==> config.mk <==
export PLATFORM = ihp-sg13g2
export DESIGN_NAME = adma_chn_sched
export DESIGN_NICKNAME = d
export VERILOG_FILES = /design/src/rtl/adma_chn_sched.sv
export SDC_FILE = /design/constraint.sdc
export NUM_CORES = 1
export LEC_CHECK = 0
export ABC_AREA = 1
export ABC_CLOCK_PERIOD_IN_PS = 6100
export BUFFER_PORTS_ARGS = -buffer_cell sg13g2_buf_2
export CAP_MARGIN = 5
export CORE_MARGIN = 17
export CORE_UTILIZATION = 61
export DETAILED_ROUTE_END_ITERATION = 16
export PLACE_DENSITY = 0.86
export SETUP_SLACK_MARGIN = 0.4
export SLEW_MARGIN = 15
export SYNTH_ARGS = -nofsm -noshare
export SYNTH_HDL_FRONTEND = slang
export SYNTH_SLANG_ARGS = --single-unit
export TNS_END_PERCENT = 5
==> constraint.sdc <==
create_clock -name aclk -period 6.1 [get_ports aclk]
set_input_delay 0.61 -clock aclk [delete_from_list [all_inputs] [get_ports aclk]]
set_output_delay 0.61 -clock aclk [all_outputs]
set_load 0.1 [all_outputs]
==> src/rtl/adma_chn_sched.sv <==
// rtl/adma_chn_sched.sv - per-channel DMA transfer scheduler: priority arbitration with round-robin tie-break
// Optional watchdog abort in WAIT is built when ADMA_SCHED_WDOG_EN is defined.
module adma_chn_sched #(
  parameter int CHN_NUM  = 4,
  parameter int CHN_ID_W = 2,
  parameter int PRIO_W   = 2,
  parameter int WDOG_CYC = 4096
) (
  input  logic                       aclk,
  input  logic                       aresetn,
  input  logic [CHN_NUM-1:0]         chn_req_i,
  input  logic [CHN_NUM*PRIO_W-1:0]  chn_prio_i,
  output logic                       eng_start_o,
  output logic [CHN_ID_W-1:0]        eng_chn_id_o,
  input  logic                       eng_start_rdy_i,
  input  logic                       eng_done_i,
  input  logic                       eng_err_i,
  output logic [CHN_NUM-1:0]         chn_busy_o,
  output logic [CHN_NUM-1:0]         chn_done_o,
  output logic [CHN_NUM-1:0]         chn_err_o,
  output logic                       sched_busy_o
);

  typedef enum logic [1:0] {IDLE, ARB, ISSUE, WAIT} state_t;

  state_t                state;
  logic [CHN_ID_W-1:0]   rr_ptr;
  logic [CHN_NUM-1:0]    elig;
  logic                  win_vld;
  logic [CHN_ID_W-1:0]   win_id;
  logic [PRIO_W-1:0]     win_prio;
  logic [CHN_ID_W:0]     idx;
  logic [CHN_ID_W-1:0]   cid;

`ifdef ADMA_SCHED_WDOG_EN
  localparam int WDOG_W = (WDOG_CYC > 2) ? $clog2(WDOG_CYC) : 1;
  logic [WDOG_W-1:0]     wdog_cnt;
`else
  localparam int unused_wdog_cyc = WDOG_CYC;
`endif

  assign elig = chn_req_i & ~chn_busy_o;

  // Scan from rr_ptr; a strict '>' keeps the first channel in scan order on ties.
  always_comb begin
    win_vld  = 1'b0;
    win_id   = '0;
    win_prio = '0;
    idx      = '0;
    cid      = '0;
    for (int k = 0; k < CHN_NUM; k++) begin
      idx = {1'b0, rr_ptr} + (CHN_ID_W+1)'(k);
      if (idx >= (CHN_ID_W+1)'(CHN_NUM))
        idx = idx - (CHN_ID_W+1)'(CHN_NUM);
      cid = idx[CHN_ID_W-1:0];
      if (elig[cid] && (!win_vld || chn_prio_i[cid*PRIO_W +: PRIO_W] > win_prio)) begin
        win_vld  = 1'b1;
        win_id   = cid;
        win_prio = chn_prio_i[cid*PRIO_W +: PRIO_W];
      end
    end
  end

  always_ff @(posedge aclk or negedge aresetn) begin
    if (!aresetn) begin
      state        <= IDLE;
      rr_ptr       <= '0;
      eng_start_o  <= 1'b0;
      eng_chn_id_o <= '0;
      chn_busy_o   <= '0;
      chn_done_o   <= '0;
      chn_err_o    <= '0;
      sched_busy_o <= 1'b0;
`ifdef ADMA_SCHED_WDOG_EN
      wdog_cnt     <= '0;
`endif
    end else begin
      chn_done_o <= '0;
      chn_err_o  <= '0;
      case (state)
        IDLE: begin
          if (|elig) begin
            state        <= ARB;
            sched_busy_o <= 1'b1;
          end
        end
        ARB: begin
          if (win_vld) begin
            eng_chn_id_o <= win_id;
            chn_busy_o   <= CHN_NUM'(1) << win_id;
            eng_start_o  <= 1'b1;
            state        <= ISSUE;
          end else begin
            state        <= IDLE;
            sched_busy_o <= 1'b0;
          end
        end
        ISSUE: begin
          if (eng_start_rdy_i) begin
            eng_start_o <= 1'b0;
            rr_ptr      <= (eng_chn_id_o == CHN_ID_W'(CHN_NUM-1)) ? '0 : eng_chn_id_o + 1'b1;
            state       <= WAIT;
`ifdef ADMA_SCHED_WDOG_EN
            wdog_cnt    <= '0;
`endif
          end
        end
        WAIT: begin
          if (eng_done_i) begin
            if (eng_err_i) chn_err_o  <= chn_busy_o;
            else           chn_done_o <= chn_busy_o;
            chn_busy_o   <= '0;
            sched_busy_o <= 1'b0;
            state        <= IDLE;
          end
`ifdef ADMA_SCHED_WDOG_EN
          // Abort a hung transfer; a late done lands outside WAIT and is dropped.
          else if (wdog_cnt == WDOG_W'(WDOG_CYC-1)) begin
            chn_err_o    <= chn_busy_o;
            chn_busy_o   <= '0;
            sched_busy_o <= 1'b0;
            state        <= IDLE;
          end else begin
            wdog_cnt <= wdog_cnt + 1'b1;
          end
`endif
        end
        default: state <= IDLE;
      endcase
    end
  end

endmodule

==> ihp-sg13g2_excerpts/config.mk <==
# Excerpt of ihp-sg13g2/config.mk
# A value set with ?= is a default, which the design's own settings replace.
export DONT_USE_CELLS += \
sg13g2_lgcp_1 \
sg13g2_sighold \
sg13g2_slgcp_1 \
sg13g2_dfrbp_2
export MIN_ROUTING_LAYER    ?= Metal2
export MAX_ROUTING_LAYER    ?= Metal5
==> ihp-sg13g2_excerpts/tech.lef <==
# Excerpt of ihp-sg13g2/lef/sg13g2_tech.lef
LAYER Metal2
  TYPE ROUTING ;
  DIRECTION VERTICAL ;
  PITCH 0.48 ;
  WIDTH 0.20 ;
END Metal2
LAYER Metal3
  TYPE ROUTING ;
  DIRECTION HORIZONTAL ;
  PITCH 0.42 ;
  WIDTH 0.20 ;
END Metal3
LAYER Metal4
  TYPE ROUTING ;
  DIRECTION VERTICAL ;
  PITCH 0.48 ;
  WIDTH 0.20 ;
END Metal4
LAYER Metal5
  TYPE ROUTING ;
  DIRECTION HORIZONTAL ;
  PITCH 0.42 ;
  WIDTH 0.20 ;
END Metal5
# Excerpt of ihp-sg13g2/lef/sg13g2_stdcell.lef
SITE CoreSite
  CLASS CORE ;
  SIZE 0.48 BY 3.78 ;
END CoreSite
==> ihp-sg13g2_excerpts/setRC.tcl <==
# Excerpt of ihp-sg13g2/setRC.tcl
# kohm/um and pF/um, for estimates until the routed wires are extracted.
set_layer_rc -layer Metal2 -resistance 2.53519E-03 -capacitance 1.69121E-04
set_layer_rc -layer Metal3 -resistance 1.54329E-03 -capacitance 1.82832E-04
set_layer_rc -layer Metal4 -resistance 6.31424E-04 -capacitance 1.66454E-04
set_layer_rc -layer Metal5 -resistance 6.84051E-04 -capacitance 8.57431E-05
set_wire_rc -signal -resistance 2.07259E-03 -capacitance 1.73072E-04
set_wire_rc -clock -resistance 2.48603E-03 -capacitance 1.44812E-04
==> ihp-sg13g2_excerpts/cells.lib <==
/* An excerpt, not the whole library; the values are those that the flow read. Cells: for some kinds
   of gate, the type with the most instances after synthesis of the first run. Some cells of the
   worst setup path after layout of the first run are included. Delay tables are given for some arcs
   of that path, cut to the rows and columns near its slews and loads. Of an arc's conditions, only
   those that set its delay on the path are kept. Other cells, attributes and tables are omitted. */
/* ihp-sg13g2/lib/sg13g2_stdcell_typ_1p20V_25C.lib */
library (sg13g2_stdcell_typ_1p20V_25C) {
  delay_model : table_lookup;
  capacitive_load_unit (1,pf);
  leakage_power_unit : "1pW";
  time_unit : "1ns";
  voltage_unit : "1V";
  input_threshold_pct_fall : 50;
  input_threshold_pct_rise : 50;
  nom_temperature : 25;
  nom_voltage : 1.2;
  output_threshold_pct_fall : 50;
  output_threshold_pct_rise : 50;
  slew_lower_threshold_pct_fall : 20;
  slew_lower_threshold_pct_rise : 20;
  slew_upper_threshold_pct_fall : 80;
  slew_upper_threshold_pct_rise : 80;
  operating_conditions (sg13g2_stdcell_typ_1p20V_25C) {
    process : 1;
    temperature : 25;
    voltage : 1.2;
  }
  lu_table_template (TIMING_DELAY_7x7ds1) {
    variable_1 : input_net_transition;
    variable_2 : total_output_net_capacitance;
  }
  cell (sg13g2_a21oi_2) {
    area : 14.5152;
    pin (Y) {
      direction : "output";
      function : "!((A1*A2)+B1)";
      timing () {
        related_pin : "B1";
        timing_sense : negative_unate;
        timing_type : combinational;
        when : "(A1 * !A2)";
        cell_rise (TIMING_DELAY_7x7ds1) {
          index_1 ("0.0186, 0.0966");
          index_2 ("0.001, 0.0468");
          values ( \
            "0.0401992, 0.177198", \
            "0.0660543, 0.212434" \
          );
        }
      }
    }
    pin (A1) {
      direction : "input";
      capacitance : 0.00581304;
    }
    pin (A2) {
      direction : "input";
      capacitance : 0.00608028;
    }
    pin (B1) {
      direction : "input";
      capacitance : 0.00564011;
    }
  }
  cell (sg13g2_buf_1) {
    area : 7.2576;
    pin (X) {
      direction : "output";
      function : "A";
      timing () {
        related_pin : "A";
        timing_sense : positive_unate;
        timing_type : combinational;
        cell_rise (TIMING_DELAY_7x7ds1) {
          index_1 ("0.0186, 0.0966, 0.174");
          index_2 ("0.0234, 0.039, 0.0648, 0.108");
          values ( \
            "0.115315, 0.158891, 0.230819, 0.350969", \
            "0.149228, 0.192875, 0.26469, 0.385024", \
            "0.170779, 0.214343, 0.286279, 0.406452" \
          );
        }
      }
    }
    pin (A) {
      direction : "input";
      capacitance : 0.00226339;
    }
  }
  cell (sg13g2_dfrbpq_1) {
    area : 48.9888;
    cell_leakage_power : 510.516;
    pin (Q) {
      direction : "output";
      function : "IQ";
    }
    pin (CLK) {
      direction : "input";
      capacitance : 0.00276968;
    }
    pin (D) {
      direction : "input";
      capacitance : 0.00141962;
    }
    pin (RESET_B) {
      direction : "input";
      capacitance : 0.00508666;
    }
    ff (IQ,IQN) {
      clear : "RESET_B'";
      clocked_on : "CLK";
      next_state : "D";
    }
  }
  cell (sg13g2_inv_1) {
    area : 5.4432;
    cell_leakage_power : 63.0032;
    pin (Y) {
      direction : "output";
      function : "!(A)";
    }
    pin (A) {
      direction : "input";
      capacitance : 0.00286745;
    }
  }
  cell (sg13g2_nand2_1) {
    area : 7.2576;
    cell_leakage_power : 81.2456;
    pin (Y) {
      direction : "output";
      function : "!(A*B)";
      timing () {
        related_pin : "A";
        timing_sense : negative_unate;
        timing_type : combinational;
        cell_rise (TIMING_DELAY_7x7ds1) {
          index_1 ("0.0186, 0.0966");
          index_2 ("0.001, 0.0234");
          values ( \
            "0.022718, 0.0868603", \
            "0.0437056, 0.129513" \
          );
        }
      }
    }
    pin (A) {
      direction : "input";
      capacitance : 0.00288593;
    }
    pin (B) {
      direction : "input";
      capacitance : 0.00297812;
    }
  }
  cell (sg13g2_nor2_2) {
    area : 10.8864;
    pin (Y) {
      direction : "output";
      function : "!(A+B)";
      timing () {
        related_pin : "A";
        timing_sense : negative_unate;
        timing_type : combinational;
        cell_rise (TIMING_DELAY_7x7ds1) {
          index_1 ("0.0186, 0.0966");
          index_2 ("0.001, 0.0234");
          values ( \
            "0.0393946, 0.106203", \
            "0.0627281, 0.136898" \
          );
        }
      }
    }
    pin (A) {
      direction : "input";
      capacitance : 0.00580332;
    }
    pin (B) {
      direction : "input";
      capacitance : 0.00560432;
    }
  }
  cell (sg13g2_o21ai_1) {
    area : 9.072;
    pin (Y) {
      direction : "output";
      function : "!((A1+A2)*B1)";
      timing () {
        related_pin : "B1";
        timing_sense : negative_unate;
        timing_type : combinational;
        when : "(!A1 * A2)";
        cell_rise (TIMING_DELAY_7x7ds1) {
          index_1 ("0.0186, 0.0966");
          index_2 ("0.001, 0.0234");
          values ( \
            "0.0262113, 0.103863", \
            "0.049992, 0.147256" \
          );
        }
      }
    }
    pin (A1) {
      direction : "input";
      capacitance : 0.00337155;
    }
    pin (A2) {
      direction : "input";
      capacitance : 0.0033406;
    }
    pin (B1) {
      direction : "input";
      capacitance : 0.00320963;
    }
  }
}
# Yosys cells after proc, flatten, opt, wreduce, memory -nomap -nowiden
# Index checks and enable logic that the tools add are counted.
# totals
regBits	20
out_inout_bits	16
input_bits	17
# classes
n_lt_le_gt_ge	11
n_addsub	8
n_bitwise	2
reduce_logical	20
mux	45
n_eq_ne	9
shifts	5
# op_table
cell	count
2-to-1 mux 2 bit	16
2-to-1 mux 4 bit	8
variable part select 8 x 4 -> 2 bit	4
2-to-1 mux 1 bit	13
less-than comparator 2 x 3 -> 1 bit, second input constant	4
!= test 2 bit, second input constant	5
greater-or-equal comparator 3 bit, second input constant	3
AND reduction 3 bit	3
binary-select mux 1 bit (select 2 bit)	4
one-hot mux 2 bit (4 select lines)	1
one-hot mux 4 bit (2 select lines)	1
subtractor 2 x 1 -> 2 bit, second input constant	4
adder 2 x 2 -> 3 bit, second input constant	2
equality test 2 bit, second input constant	3
greater-than comparator 2 bit	3
AND 4 bit	1
inverter 4 bit	1
AND reduction 2 bit	2
AND reduction 4 bit	1
nonzero test 2 bit	2
OR reduction 4 bit	1
<< shifter 1 x 2 -> 4 bit, first input constant	1
adder 2 x 1 -> 3 bit, second input constant	1
greater-or-equal comparator 2 x 3 -> 1 bit, second input constant	1
other kinds (9)	15

# Longest topological paths before layout
# Gate-level depths: netlist of the first run.
# logic_depth
ltp_word	20
depth_mapped	26

# Worst setup path after synthesis of the first run
# OpenSTA, ideal clock, no wires.
# synth_timing
path_type	input -> register
from	input chn_req_i[3]
to	register sched_busy_o
stages	23
slack_ps	3866
n_path_buf	0
setup_ps	122
arrival_ps	2112
path_cell_list	nand3_1 nand2_1 nand2_1 nand2_1 nand2_1 nor2_2 a21oi_2 nand2_1 nand2_1 nor2b_1 nand2_1 nand2_2 nand2_2 nand2_1 nand2_1 a21oi_1 nand2_2 o21ai_1 nand2_2 nand2_2 nand3_1 nand2_1 nand2_1
# synth_via
elab_chain_len	18
word_cells_on_any_way	32
# synth_rtl
item	line	text
from (decl)	11	input logic [CHN_NUM-1:0] chn_req_i,
AND 4 bit (*)	42	assign elig = chn_req_i & ~chn_busy_o;
binary-select mux 1 bit (select 2 bit)	56	if (elig[cid] && (!win_vld || chn_prio_i[cid*PRIO_W +: PRIO_W] > win_prio)) begin
2-to-1 mux 1 bit (not written as such)	56	
2-to-1 mux 2 bit or 2-to-1 mux 1 bit (tied branches)	56	
greater-than comparator 2 bit or logical NOT 1 bit (tied branches)	56	
logical OR 1 bit	56	
logical AND 1 bit	56	
2-to-1 mux 2 bit or 2-to-1 mux 1 bit (tied branches)	56	
(+2 left out)	--	
logical AND 1 bit	56	
2-to-1 mux 2 bit or 2-to-1 mux 1 bit (tied branches)	56	
greater-than comparator 2 bit or logical NOT 1 bit (tied branches)	56	
logical OR 1 bit	56	
logical AND 1 bit	56	
2-to-1 mux 1 bit	56	
!= test 2 bit (no source line)	--	
AND reduction 4 bit (no source line) (*)	--	
to (signal assigned)	73	sched_busy_o <= 1'b0;
to (signal assigned)	84	sched_busy_o <= 1'b1;
to (signal assigned)	95	sched_busy_o <= 1'b0;
to (decl)	21	output logic sched_busy_o
# Mark *: on every way between the ends. The rest lies on a longest branch, timed or not. The select of a mux whose other input is x is not followed.
# A chain may end at the register's enable or synchronous reset.

# Worst setup path after layout of the first run
# layout_timing
from	register rr_ptr[0]
to	register eng_start_o
# layout_via
elab_chain_len	19
word_cells_on_any_way	48
# layout_rtl
item	line	text
from (decl)	27	logic [CHN_ID_W-1:0] rr_ptr;
from (signal assigned)	101	rr_ptr <= (eng_chn_id_o == CHN_ID_W'(CHN_NUM-1)) ? '0 : eng_chn_id_o + 1'b1;
branches (longest 16 deep; another with adder 2 x 1 -> 3 bit)	--	
2-to-1 mux 1 bit (*)	56	
!= test 2 bit (no source line) (*)	--	
AND reduction 3 bit (no source line) (*)	--	
to (signal assigned)	68	eng_start_o <= 1'b0;
to (signal assigned)	91	eng_start_o <= 1'b1;
to (signal assigned)	100	eng_start_o <= 1'b0;
to (decl)	13	output logic eng_start_o,
# Every way passes the cells marked *. The select of a mux whose other input is x is not followed.

# The excerpt's cells in the synthesized netlist of the first run
# synth_cells_by_type
lib_cell	count	area_um2
nand2_1	102	740.3
inv_1	25	136.1
dfrbpq_1	20	979.8
o21ai_1	10	90.7
nor2_2	4	43.5
a21oi_2	2	29.0
buf_1	2	14.5
other types (17)	82	792.9
total	247	2826.8

# Slew, load and delay along the final worst setup path of the first run
# Loads are pin plus wire capacitance. Wire resistance can move a delay away from a plain table lookup.
# layout_path_start
path_type	register -> register
launch_clk_at_ns	0.1708
# layout_arcs
lib_cell	pins	edge_in_out	input_wire_delay_ns	input_slew_ns	load_pF	arc_delay_ns	out_arrival_ns
dfrbpq_1	CLK -> Q	rise -> rise	0.0000	0.0504	0.0370	0.2745	0.4453
buf_1	A -> X	rise -> rise	0.0008	0.1552	0.0423	0.2178	0.6638
xor2_1	A -> X	rise -> rise	0.0008	0.1775	0.0324	0.3186	0.9833
nand2_1	A -> Y	rise -> fall	0.0004	0.2904	0.0057	0.1132	1.0968
nand2_1	B -> Y	fall -> rise	0.0001	0.0851	0.0119	0.0866	1.1835
nand2_2	A -> Y	rise -> fall	0.0001	0.0697	0.0082	0.0592	1.2429
nor2_2	A -> Y	fall -> rise	0.0001	0.0440	0.0064	0.0637	1.3067
nor2_2	B -> Y	rise -> fall	0.0000	0.0463	0.0138	0.0466	1.3533
a21oi_2	B1 -> Y	fall -> rise	0.0001	0.0377	0.0288	0.1309	1.4843
nand2_2	A -> Y	rise -> fall	0.0002	0.1452	0.0094	0.0811	1.5656
nand2_1	A -> Y	fall -> rise	0.0001	0.0590	0.0115	0.0687	1.6344
a21oi_2	A1 -> Y	rise -> fall	0.0001	0.0659	0.0068	0.0662	1.7007
nand2_2	A -> Y	fall -> rise	0.0001	0.0465	0.0183	0.0552	1.7560
nand2_2	A -> Y	rise -> fall	0.0002	0.0552	0.0245	0.0939	1.8501
nand2_1	A -> Y	fall -> rise	0.0003	0.0877	0.0074	0.0652	1.9156
nand2_1	A -> Y	rise -> fall	0.0000	0.0523	0.0035	0.0514	1.9670
a21oi_1	A1 -> Y	fall -> rise	0.0000	0.0377	0.0068	0.0874	2.0545
nand2_2	A -> Y	rise -> fall	0.0001	0.0849	0.0112	0.0718	2.1264
o21ai_1	B1 -> Y	fall -> rise	0.0000	0.0542	0.0176	0.1012	2.2276
nand2_2	A -> Y	rise -> fall	0.0002	0.2044	0.0106	0.0959	2.3236
nand2_2	A -> Y	fall -> rise	0.0001	0.0706	0.0067	0.0430	2.3667
buf_1	A -> X	rise -> rise	0.0000	0.0332	0.0377	0.1614	2.5281
inv_1	A -> Y	rise -> fall	0.0001	0.1589	0.0106	0.0900	2.6182
a21o_1	B1 -> X	fall -> fall	0.0001	0.0646	0.0044	0.1189	2.7372
# layout_capture
arrival_ns	2.7372
required_time_ns	6.1705
slack_ns	3.4332

==> results.cfg, run 1 <==
[status]
status = completed

[worst_setup_path]
crit_slowest_cell = xor2_1
worstPathRequired_ps = 6170
crit_path_end = eng_start_o
slowest_delay_ps = 320
path_buf_inv = 3
cp_cell_sequence = buf_1, xor2_1, nand2_1, nand2_1, nand2_2, nor2_2, nor2_2, a21oi_2, nand2_2, nand2_1, a21oi_2, nand2_2, nand2_2, nand2_1, nand2_1, a21oi_1, nand2_2, o21ai_1, nand2_2, nand2_2, buf_1, inv_1, a21o_1
startpoint = rr_ptr[0]
reg2reg_from = rr_ptr[0]
cp-start-kind = flip-flop
r2r_cells = 23
path_max_fanout = 8
crit_top_cell = nand2_2
reg2reg_setup_slack_ps = 3430
critPathCaptureType = flip-flop
crit_type = flip-flop to flip-flop
r2r_end = eng_start_o
arrival_ps = 2740
cp.depth = 23
critPathTopFamily = simple AND/OR/NAND/NOR gates

[grt]
antenna_found_initial = 0
grt_max_degree = 9
grt_pass1_wl_um = 8560
gr-total-overflow = 0
grt_pass1_vias = 1574
track_usage_pct = 7.058

[synthesis]
netlist_instances = 247
synth_top_flop_cell = dfrbpq_1
syn-mean-instance-area_um2 = 11.44
yosys-top-cells-area = dfrbpq_1 35%, nand2_1 26%, nand3_1 8.0%
synth_seq_cells = 20
yosysSeqAreaShare_pct = 34.66
synth.most_common_cell = nand2_1
synth_top_area_share_pct = 34.66
yosys_warnings = 1
synth_commonest_cells = 102 x nand2_1, 25 x inv_1, 25 x nand3_1
syn_nets = 264
netlist-cell-type-count = 24
yosys.area.top_type = dfrbpq_1
netlist_area_mm2 = 0.002827

[power]
peakVddDrop_mv = 4.785
p_int_uw = 410.5
power.density_mw_per_mm2 = 254.7
p_sw_uw = 399.1
p_seq_share_pct = 30.6
power.share.combinational_pct = 64.3
p_clk_share_pct = 5.0
p_leak_uw = 0.08395
switching_share_pct = 49.29

[sta]
layout_min_cycle_time_ps = 2667
post-route-period-util_pct = 43.72
drv_fanout = 0
fmax_mhz = 375.0
hold_viol = 0
setup_viol = 0
skew_ps = 7.475
slew_violations = 0
relSlewSlack_pct = 88.42
tns_ps = 0
rsz0062_at_grt = false
worstMarginPinSlew_ps = 290.4

[floorplan]
core_mm2 = 0.004349
tap_cells = 0
start_util_pct = 65.00
rows = 17
dieArea_mm2 = 0.01042
io_pins = 33
die_y_um = 102.1
fp.dieW_um = 102.1

[final_layout]
seqCellArea_um2 = 979.8
insertedDiodeCount = 0
fillers = 241
layout-drive-gt1-share_pct = 18.69
multi_input_area_mm2 = 0.001647
areaGrowthSynthToFinish_pct = 12.45
fin_nets = 308
stdcell_area_mm2 = 0.003179

[detailed_routing]
vias_per_cell = 5.460
wl_metal2_um = 2675
num_vias = 1578
drc = 0
firstDrtPassIters = 4
metal3_length_um = 2416
ant_nets = 0
wl_um = 5160
drtIter0Drc = 69
wire_per_inst_um = 17.85
wl_metal4_um = 68

[place]
place_area_mm2 = 0.003133
port-buffer-count = 32
gp_congestion = 0.4586
place_hpwl_um = 4306

[clocking]
htreeDepth = 2
clk_latency_ps = 180
cts_buffer_depth = 2
ctsHoldBuffers = 0
cts_tree = done
clock-root-buffer = buf_2
clock-sinks = 20
cts_buffers = 5
post_cts_resized = 0
cts_setup_buffers = 0
clkTransAtPathRegs_ps = 60

[run]
cap_violations = 0

[min_path]
holdCritPathClass = flip-flop to flip-flop
[state kept, by name (all words and copies together), names as in the netlist]
signal,cells
chn_busy_o,4
chn_done_o,4
chn_err_o,4
eng_chn_id_o,2
eng_start_o,1
rr_ptr,2
sched_busy_o,1
state,2
[power by group through the flow]
stage	clock (µW)	sequential (µW)	combinational [µW]
after floorplan	0	311	356
after global placement	0	252	507
after detailed placement	0	251	514
after CTS	42.2	248	516
after global routing	47.3	252	582
final	40.6	248	521
[final cells by class]
type / count / share of cell area [%]
Timing Repair Buffer: 42 / 11.42
Clock buffer: 5 / 1.427
Inverter: 26 / 4.509
Multi-Input combinational cell: 196 / 51.83
Sequential cell: 20 / 30.82
[stage by stage]
stage	utilization [%]	cells	hold WS (ps)	power (µW)	setup slack [ps]
detailed placement	72.05	284	282.2	764.4	3466
finish	73.09	289	292.1	809.7	3433
global placement	72.05	284	276.1	758.4	3550
global route	73.09	289	323.5	880.5	3073
CTS	73.09	289	298.1	805.8	3457
floorplan	-	247	330.4	667.7	3866
[layer usage]
layer	vias up	share of wire [%]	global-route usage (%)
Metal1	876	-	-
Metal2	678	52	17.46
Metal3	24	47	11.55
Metal4	0	1.3	0
Metal5	-	0	0
[placed cells by master (no fill, tap or decap), drive strengths merged]
cell type / instances
mux2: 1
nor3: 8
xnor2: 2
dfrbpq: 20
nand2: 111
nand3b: 1
nor2: 17
nor2b: 3
o21ai: 10
nand2b: 2
nand3: 25
inv: 26
and2: 2
buf: 47
a21o: 3
a21oi: 10
xor2: 1
[logic make-up (layout without fill, tap and decap cells)]
family          count (synthesis)  after routing  share of synthesized area [%]
simple gates                  169            169                          47.95
mux                             1              1                         0.6418
xor+xnor                        3              3                          1.540
flops                          20             20                          34.66
buf+inv                        31             73                          7.060
compound gates                 23             23                          8.151
[worst reg2reg max path, stage delays in order (launching register included)]
cell and delay (ps):
dfrbpq_1 270, buf_1 220, xor2_1 320, nand2_1 110, nand2_1 90, nand2_2 60, nor2_2 60, nor2_2 50
a21oi_2 130, nand2_2 80, nand2_1 70, a21oi_2 70, nand2_2 60, nand2_2 90, nand2_1 70, nand2_1 50
a21oi_1 90, nand2_2 70, o21ai_1 100, nand2_2 100, nand2_2 40, buf_1 160, inv_1 90, a21o_1 120
[worst min path at each step]
stage,from,end,slack [ps],depth (start not counted)
after floorplan,state[0],state[0],330,2
after global placement,sched_busy_o,sched_busy_o,280,2
after detailed placement,sched_busy_o,sched_busy_o,280,2
after CTS,sched_busy_o,sched_busy_o,300,2
after global routing,sched_busy_o,sched_busy_o,320,2
final,sched_busy_o,sched_busy_o,290,2
(Power assumes the default switching activity.)
==> inputs of run 2 (changes only) <==
--- a/config.mk
+++ b/config.mk
@@ -5,14 +5,15 @@
 export SDC_FILE = /design/constraint.sdc
 export NUM_CORES = 1
 export LEC_CHECK = 0
-export ABC_AREA = 1
-export ABC_CLOCK_PERIOD_IN_PS = 6100
+export ABC_AREA = 0
+export ABC_CLOCK_PERIOD_IN_PS = 2300
 export BUFFER_PORTS_ARGS = -buffer_cell sg13g2_buf_2
 export CAP_MARGIN = 5
+export CORE_ASPECT_RATIO = 1.25
 export CORE_MARGIN = 17
-export CORE_UTILIZATION = 61
+export CORE_UTILIZATION = 52
 export DETAILED_ROUTE_END_ITERATION = 16
-export PLACE_DENSITY = 0.86
+export PLACE_DENSITY = 0.77
 export SETUP_SLACK_MARGIN = 0.4
 export SLEW_MARGIN = 15
 export SYNTH_ARGS = -nofsm -noshare
==> constraint.sdc (replaced) <==
create_clock -name aclk -period 2.3 [get_ports aclk]
set_input_delay 0.23 -clock aclk [delete_from_list [all_inputs] [get_ports aclk]]
set_output_delay 0.23 -clock aclk [all_outputs]
set_load 0.1 [all_outputs]
==> run 2 against run 1 <==
  * Maximum frequency is 35% higher
  * Synthesized cell count is 16% lower
  * Critical path type unchanged
  * Setup slack got worse by 3100 ps
  * Register-to-register slack lost 3100 ps
  * Via count grew 11%
  * Count of clock-buffer cells in the layout is 3 higher
  * Non-clock buffer count rose by 32
  * Clock skew shrank 5.4 ps
  * Synthesized area grew 8.3%
  * Combinational power rose to 3.0 times the previous value
==> results.cfg, run 2 <==
[power]
switching_share_pct = 41.53
p_leak_uw = 0.1364
p_seq_share_pct = 28.2
power.density_mw_per_mm2 = 631.6
p_sw_uw = 1006
peakVddDrop_mv = 6.300
p_int_uw = 1416
power.share.combinational_pct = 64.7
p_clk_share_pct = 7.0
total_power_uw = 2422

[final_layout]
stdcell_area_mm2 = 0.003834
final_cell_mix = 38 x buf_2, 33 x buf_1, 24 x nand2_1, 17 x mux2_1, 16 x and2_1
final_common_cell = buf_2
fin_nets = 300
finalNonFillerCells = 284
layout-drive-gt1-share_pct = 24.30
top_regs = chn_busy_o (4), chn_done_o (4), chn_err_o (4)
areaGrowthSynthToFinish_pct = 25.18
insertedDiodeCount = 0

[synthesis]
syn-mean-instance-area_um2 = 14.80
synth_top_area_share_pct = 31.99
netlist_area_mm2 = 0.003063
yosys.area.top_type = dfrbpq_1
yosysSeqAreaShare_pct = 31.99
netlist_instances = 207
synth_seq_cells = 20
syn_nets = 224
synth.most_common_cell = nand2_1
yosys-top-cells-area = dfrbpq_1 32%, mux2_1 10%, mux4_1 10%
yosys_warnings = 1
synth_top_flop_cell = dfrbpq_1
netlist-cell-type-count = 28
synth_commonest_cells = 25 x nand2_1, 20 x dfrbpq_1, 18 x and2_1

[grt]
track_usage_pct = 7.690
antenna_found_initial = 0
grt_pass1_wl_um = 10400
gr-total-overflow = 0
grt_pass1_vias = 1669
grt_max_degree = 9

[floorplan]
tap_cells = 0
die_y_um = 119.8
start_util_pct = 54.03
dieArea_mm2 = 0.01230
io_pins = 33
core_mm2 = 0.005668
fp.dieW_um = 102.6
rows = 22

[worst_setup_path]
startpoint = rr_ptr[0]
path_max_fanout = 6
reg2reg_from = rr_ptr[0]
arrival_ps = 2050
cp-start-kind = flip-flop
critPathCaptureType = flip-flop
worstPathRequired_ps = 2370
crit_type = flip-flop to flip-flop

[detailed_routing]
wire_per_inst_um = 22.96
drtIter0Drc = 123
num_vias = 1745
drc = 0
vias_per_cell = 6.144
wl_um = 6522
ant_nets = 0
firstDrtPassIters = 4

[min_path]
holdCritPathClass = input port to asynchronous set/reset pin

[sta]
slew_violations = 0
worstMarginPinSlew_ps = 226.4
relSlewSlack_pct = 90.97
skew_ps = 2.066
tns_ps = 0
layout_min_cycle_time_ps = 1979
post-route-period-util_pct = 86.06
drv_fanout = 0
rsz0062_at_grt = true
setup_viol = 0
fmax_mhz = 505.2
hold_viol = 0

[clocking]
clk_latency_ps = 190
clock-sinks = 20
clock-root-buffer = buf_4
cts_tree = done
htreeDepth = 2
cts_buffer_depth = 2
clkTransAtPathRegs_ps = 40
ctsHoldBuffers = 0
cts_buffers = 5

[status]
status = completed

[place]
port-buffer-count = 32
place_hpwl_um = 4823
gp_congestion = 0.4823
place_area_mm2 = 0.003402
placed_cells = 245

[run]
cap_violations = 0
run 2: changes by cell type in the layout (fill, tap and decap cells not counted), sizes merged, moves of 8 or more:
cell,before,now
nand2,111,25
buf,47,82
nand3,25,6
inv,26,9
mux2,1,18
nor2b,3,20
and2,2,18
a22oi,0,8
mux4,0,8
run 2: cells by family after synthesis:
logic type      after synthesis  synth area share, %
compound gates               45                15.16
simple gates                101                28.74
xor+xnor                      1               0.4740
flops                        20                31.99
buf+inv                      14                2.962
mux                          26                20.68
run 2: cell type report:
class / count / area [µm²]
flip-flops and latches: 20 / 990.7
fillers: 297 / 1834
clock buffers: 8 / 94.35
repair buffers: 74 / 676.8
multi-input cells: 173 / 2023
inverters: 9 / 48.99
run 2: what timing repair did:
item	in CTS	in global routing
endpoints found under the setup margin	6	6
endpoints found under the hold margin	0	0
resized for setup	16	6
setup buffers	18	13
pin swaps	6	11
run 2: critical path: stages (launching register included):
cell and delay (ps):
dfrbpq_2 210, buf_8 90, mux4_1 230, nand3_1 140
a22oi_1 170, mux2_2 220, buf_1 110, a21oi_1 100
o21ai_1 100, buf_1 90, nand3_1 50, nor2b_2 120
and2_2 140, a21o_1 100
run 2: power by group through the flow:
stage                     clock, µW  sequential, µW  combinational (µW)
after floorplan                   0             857                 882
after global placement            0             685                1300
after detailed placement          0             687                1310
after CTS                       175             686                1450
after global routing            189             700                1690
final                           171             684                1570
run 2: layer usage:
layer	wire [µm]	global-route usage [%]	up-vias	share of wire [%]
Metal1	-	-	910	-
Metal2	3839	23.70	767	59
Metal3	2254	9.019	68	35
Metal4	429	0.4093	0	6.6
Metal5	0	0	-	0
run 2: metrics by stage:
| stage | utilization (%) | setup slack (ps) | hold WS (ps) |
|---|---|---|---|
| floorplan | - | 231.4 | 327.0 |
| global placement | 60.02 | 143.5 | 286.4 |
| detailed placement | 60.02 | 66.30 | 289.8 |
| CTS | 65.49 | 378.8 | 250.8 |
| global route | 67.64 | 229.1 | 242.4 |
| finish | 67.64 | 320.6 | 256.4 |
run 2: path summary, 6_finish.rpt:
check	to	slack [ps]	depth (start not counted)
max in group asynchronous	state[1]	1750	2
hold reg to reg	eng_start_o	300	2
setup reg to reg	chn_busy_o[0]	320	13
hold / removal	chn_done_o[2]	260	1
setup / recovery	chn_busy_o[0]	320	13
min in group aclk	state[0]	270	4
==> inputs of run 3 (changes only) <==
--- a/config.mk
+++ b/config.mk
@@ -13,7 +13,7 @@
 export CORE_MARGIN = 17
 export CORE_UTILIZATION = 52
 export DETAILED_ROUTE_END_ITERATION = 16
-export PLACE_DENSITY = 0.77
+export PLACE_DENSITY = 0.81
 export SETUP_SLACK_MARGIN = 0.4
 export SLEW_MARGIN = 15
 export SYNTH_ARGS = -nofsm -noshare
==> run 3 against run 2 <==
  * Count of clock-buffer cells in the layout did not move
  * Register-to-register slack barely moved
  * Sequential share of layout area rose by 0.66 points
  * Routed wire length fell by 3.6%
==> results.cfg, run 3 (same netlist as run 2, synthesis figures left out) <==
[status]
status = completed

[floorplan]
fp.dieW_um = 102.6
dieArea_mm2 = 0.01230
io_pins = 33
start_util_pct = 54.03
rows = 22
die_y_um = 119.8
tap_cells = 0
core_mm2 = 0.005668

[place]
place_hpwl_um = 4811
place_area_mm2 = 0.003409
port-buffer-count = 32
gp_congestion = 0.4938

[grt]
grt_pass1_wl_um = 10160
grt_max_degree = 9
gr-total-overflow = 0
track_usage_pct = 7.236
antenna_found_initial = 0
grt_pass1_vias = 1703

[worst_setup_path]
arrival_ps = 2040
reg2reg_from = rr_ptr[0]
crit_type = flip-flop to flip-flop
crit_slowest_cell = dfrbpq_2
critPathCaptureType = flip-flop
slowest_delay_ps = 240
path_max_fanout = 8
cp-start-kind = flip-flop
worstPathRequired_ps = 2370
cp_cell_sequence = buf_8, buf_1, buf_2, mux2_1, nand2b_1, a221oi_1, a21o_1, buf_1, o21ai_1, a21oi_1, a22oi_1, nor2b_1, and2_2, a21o_1
r2r_end = chn_busy_o[1]
startpoint = rr_ptr[0]
r2r_cells = 14
reg2reg_setup_slack_ps = 330

[sta]
worstMarginPinSlew_ps = 228.7
tns_ps = 0
fmax_mhz = 507.8
drv_fanout = 0
skew_ps = 5.195
setup_viol = 0
rsz0062_at_grt = true
slew_violations = 0
hold_viol = 0
layout_min_cycle_time_ps = 1969
post-route-period-util_pct = 85.62
relSlewSlack_pct = 90.88

[final_layout]
top_regs = chn_busy_o (4), chn_done_o (4), chn_err_o (4)
areaGrowthSynthToFinish_pct = 22.04
layout-drive-gt1-share_pct = 22.30
insertedDiodeCount = 0
stdcell_area_mm2 = 0.003738
fin_nets = 294
final_common_cell = buf_2
final_cell_mix = 38 x buf_2, 31 x buf_1, 25 x nand2_1, 17 x and2_1, 17 x mux2_1

[run]
cap_violations = 0

[clocking]
cts_buffers = 5
cts_tree = done
clock-sinks = 20
cts_buffer_depth = 2
clk_latency_ps = 190
clock-root-buffer = buf_4
htreeDepth = 2
ctsHoldBuffers = 0
clkTransAtPathRegs_ps = 40

[power]
peakVddDrop_mv = 10.18
p_sw_uw = 975.8
p_seq_share_pct = 29.3
p_leak_uw = 0.1405
switching_share_pct = 41.77
p_clk_share_pct = 7.3
power.share.combinational_pct = 63.4
power.density_mw_per_mm2 = 625.0
p_int_uw = 1360

[detailed_routing]
num_vias = 1733
vias_per_cell = 6.234
firstDrtPassIters = 4
wire_per_inst_um = 22.63
wl_um = 6290
drc = 0
drtIter0Drc = 123
ant_nets = 0

[min_path]
holdCritPathClass = input port to asynchronous set/reset pin
==> run 3: cell count changes in the layout (fill, tap and decap cells not counted), sizes merged <==
cell	change
buf	-6
==> run 3: metal layers <==
layer / routed length, µm / track usage (%)
Metal2: 3672 / 22.02
Metal5: 0 / 0
Metal3: 2237 / 8.873
Metal4: 379 / 0.1228
==> run 3: final cells by class <==
class / instances / area, µm²
inverter: 9 / 50.80
clock buffer: 8 / 94.35
timing repair buffer: 68 / 595.1
fill: 305 / 1931
multi-input combinational: 173 / 2007
sequential: 20 / 990.7
==> run 3: worst max-delay path by stage <==
| stage | to | cells after the start |
|---|---|---|
| after global routing | chn_busy_o[0] | 14 |
| after detailed placement | chn_busy_o[3] | 12 |
| after global placement | chn_busy_o[3] | 12 |
| after CTS | chn_busy_o[3] | 11 |
| after floorplan | chn_busy_o[1] | 11 |
| final | chn_busy_o[1] | 14 |
==> run 3: stage by stage <==
step	setup slack, ps	instances	utilization [%]	total power, µW	hold WS [ps]
floorplan	231.4	207	-	1739	327.0
global placement	156.8	246	60.15	1970	284.9
detailed placement	76.70	246	60.15	1990	290.6
CTS	393.0	276	65.65	2292	265.2
global route	152.4	278	65.94	2484	257.1
finish	330.7	278	65.94	2336	264.3
==> run 3: power by group through the flow <==
stage,clock [µW],combinational [µW],sequential (µW)
6_report,170,1480,685
5_1_grt,185,1600,699
4_1_cts,173,1430,685
3_5_place_dp,0,1310,683
3_3_place_gp,0,1290,680
2_1_floorplan,0,882,857
==> run 3: worst max-delay path: cells and delay by family (launching register included) <==
kind | cells | cell delay [ps]
AO/OA/AOI/OAI | 6 | 620
buffers and inverters | 4 | 420
flip-flops | 1 | 240
multiplexers | 1 | 190
AND/OR/NAND/NOR | 3 | 380
==> run 3: repair_timing <==
item | in CTS | in global routing
pin swaps | 6 | 3
gates resized for setup | 14 | 1
setup buffers | 22 | 2
endpoints found under the setup margin | 6 | 6
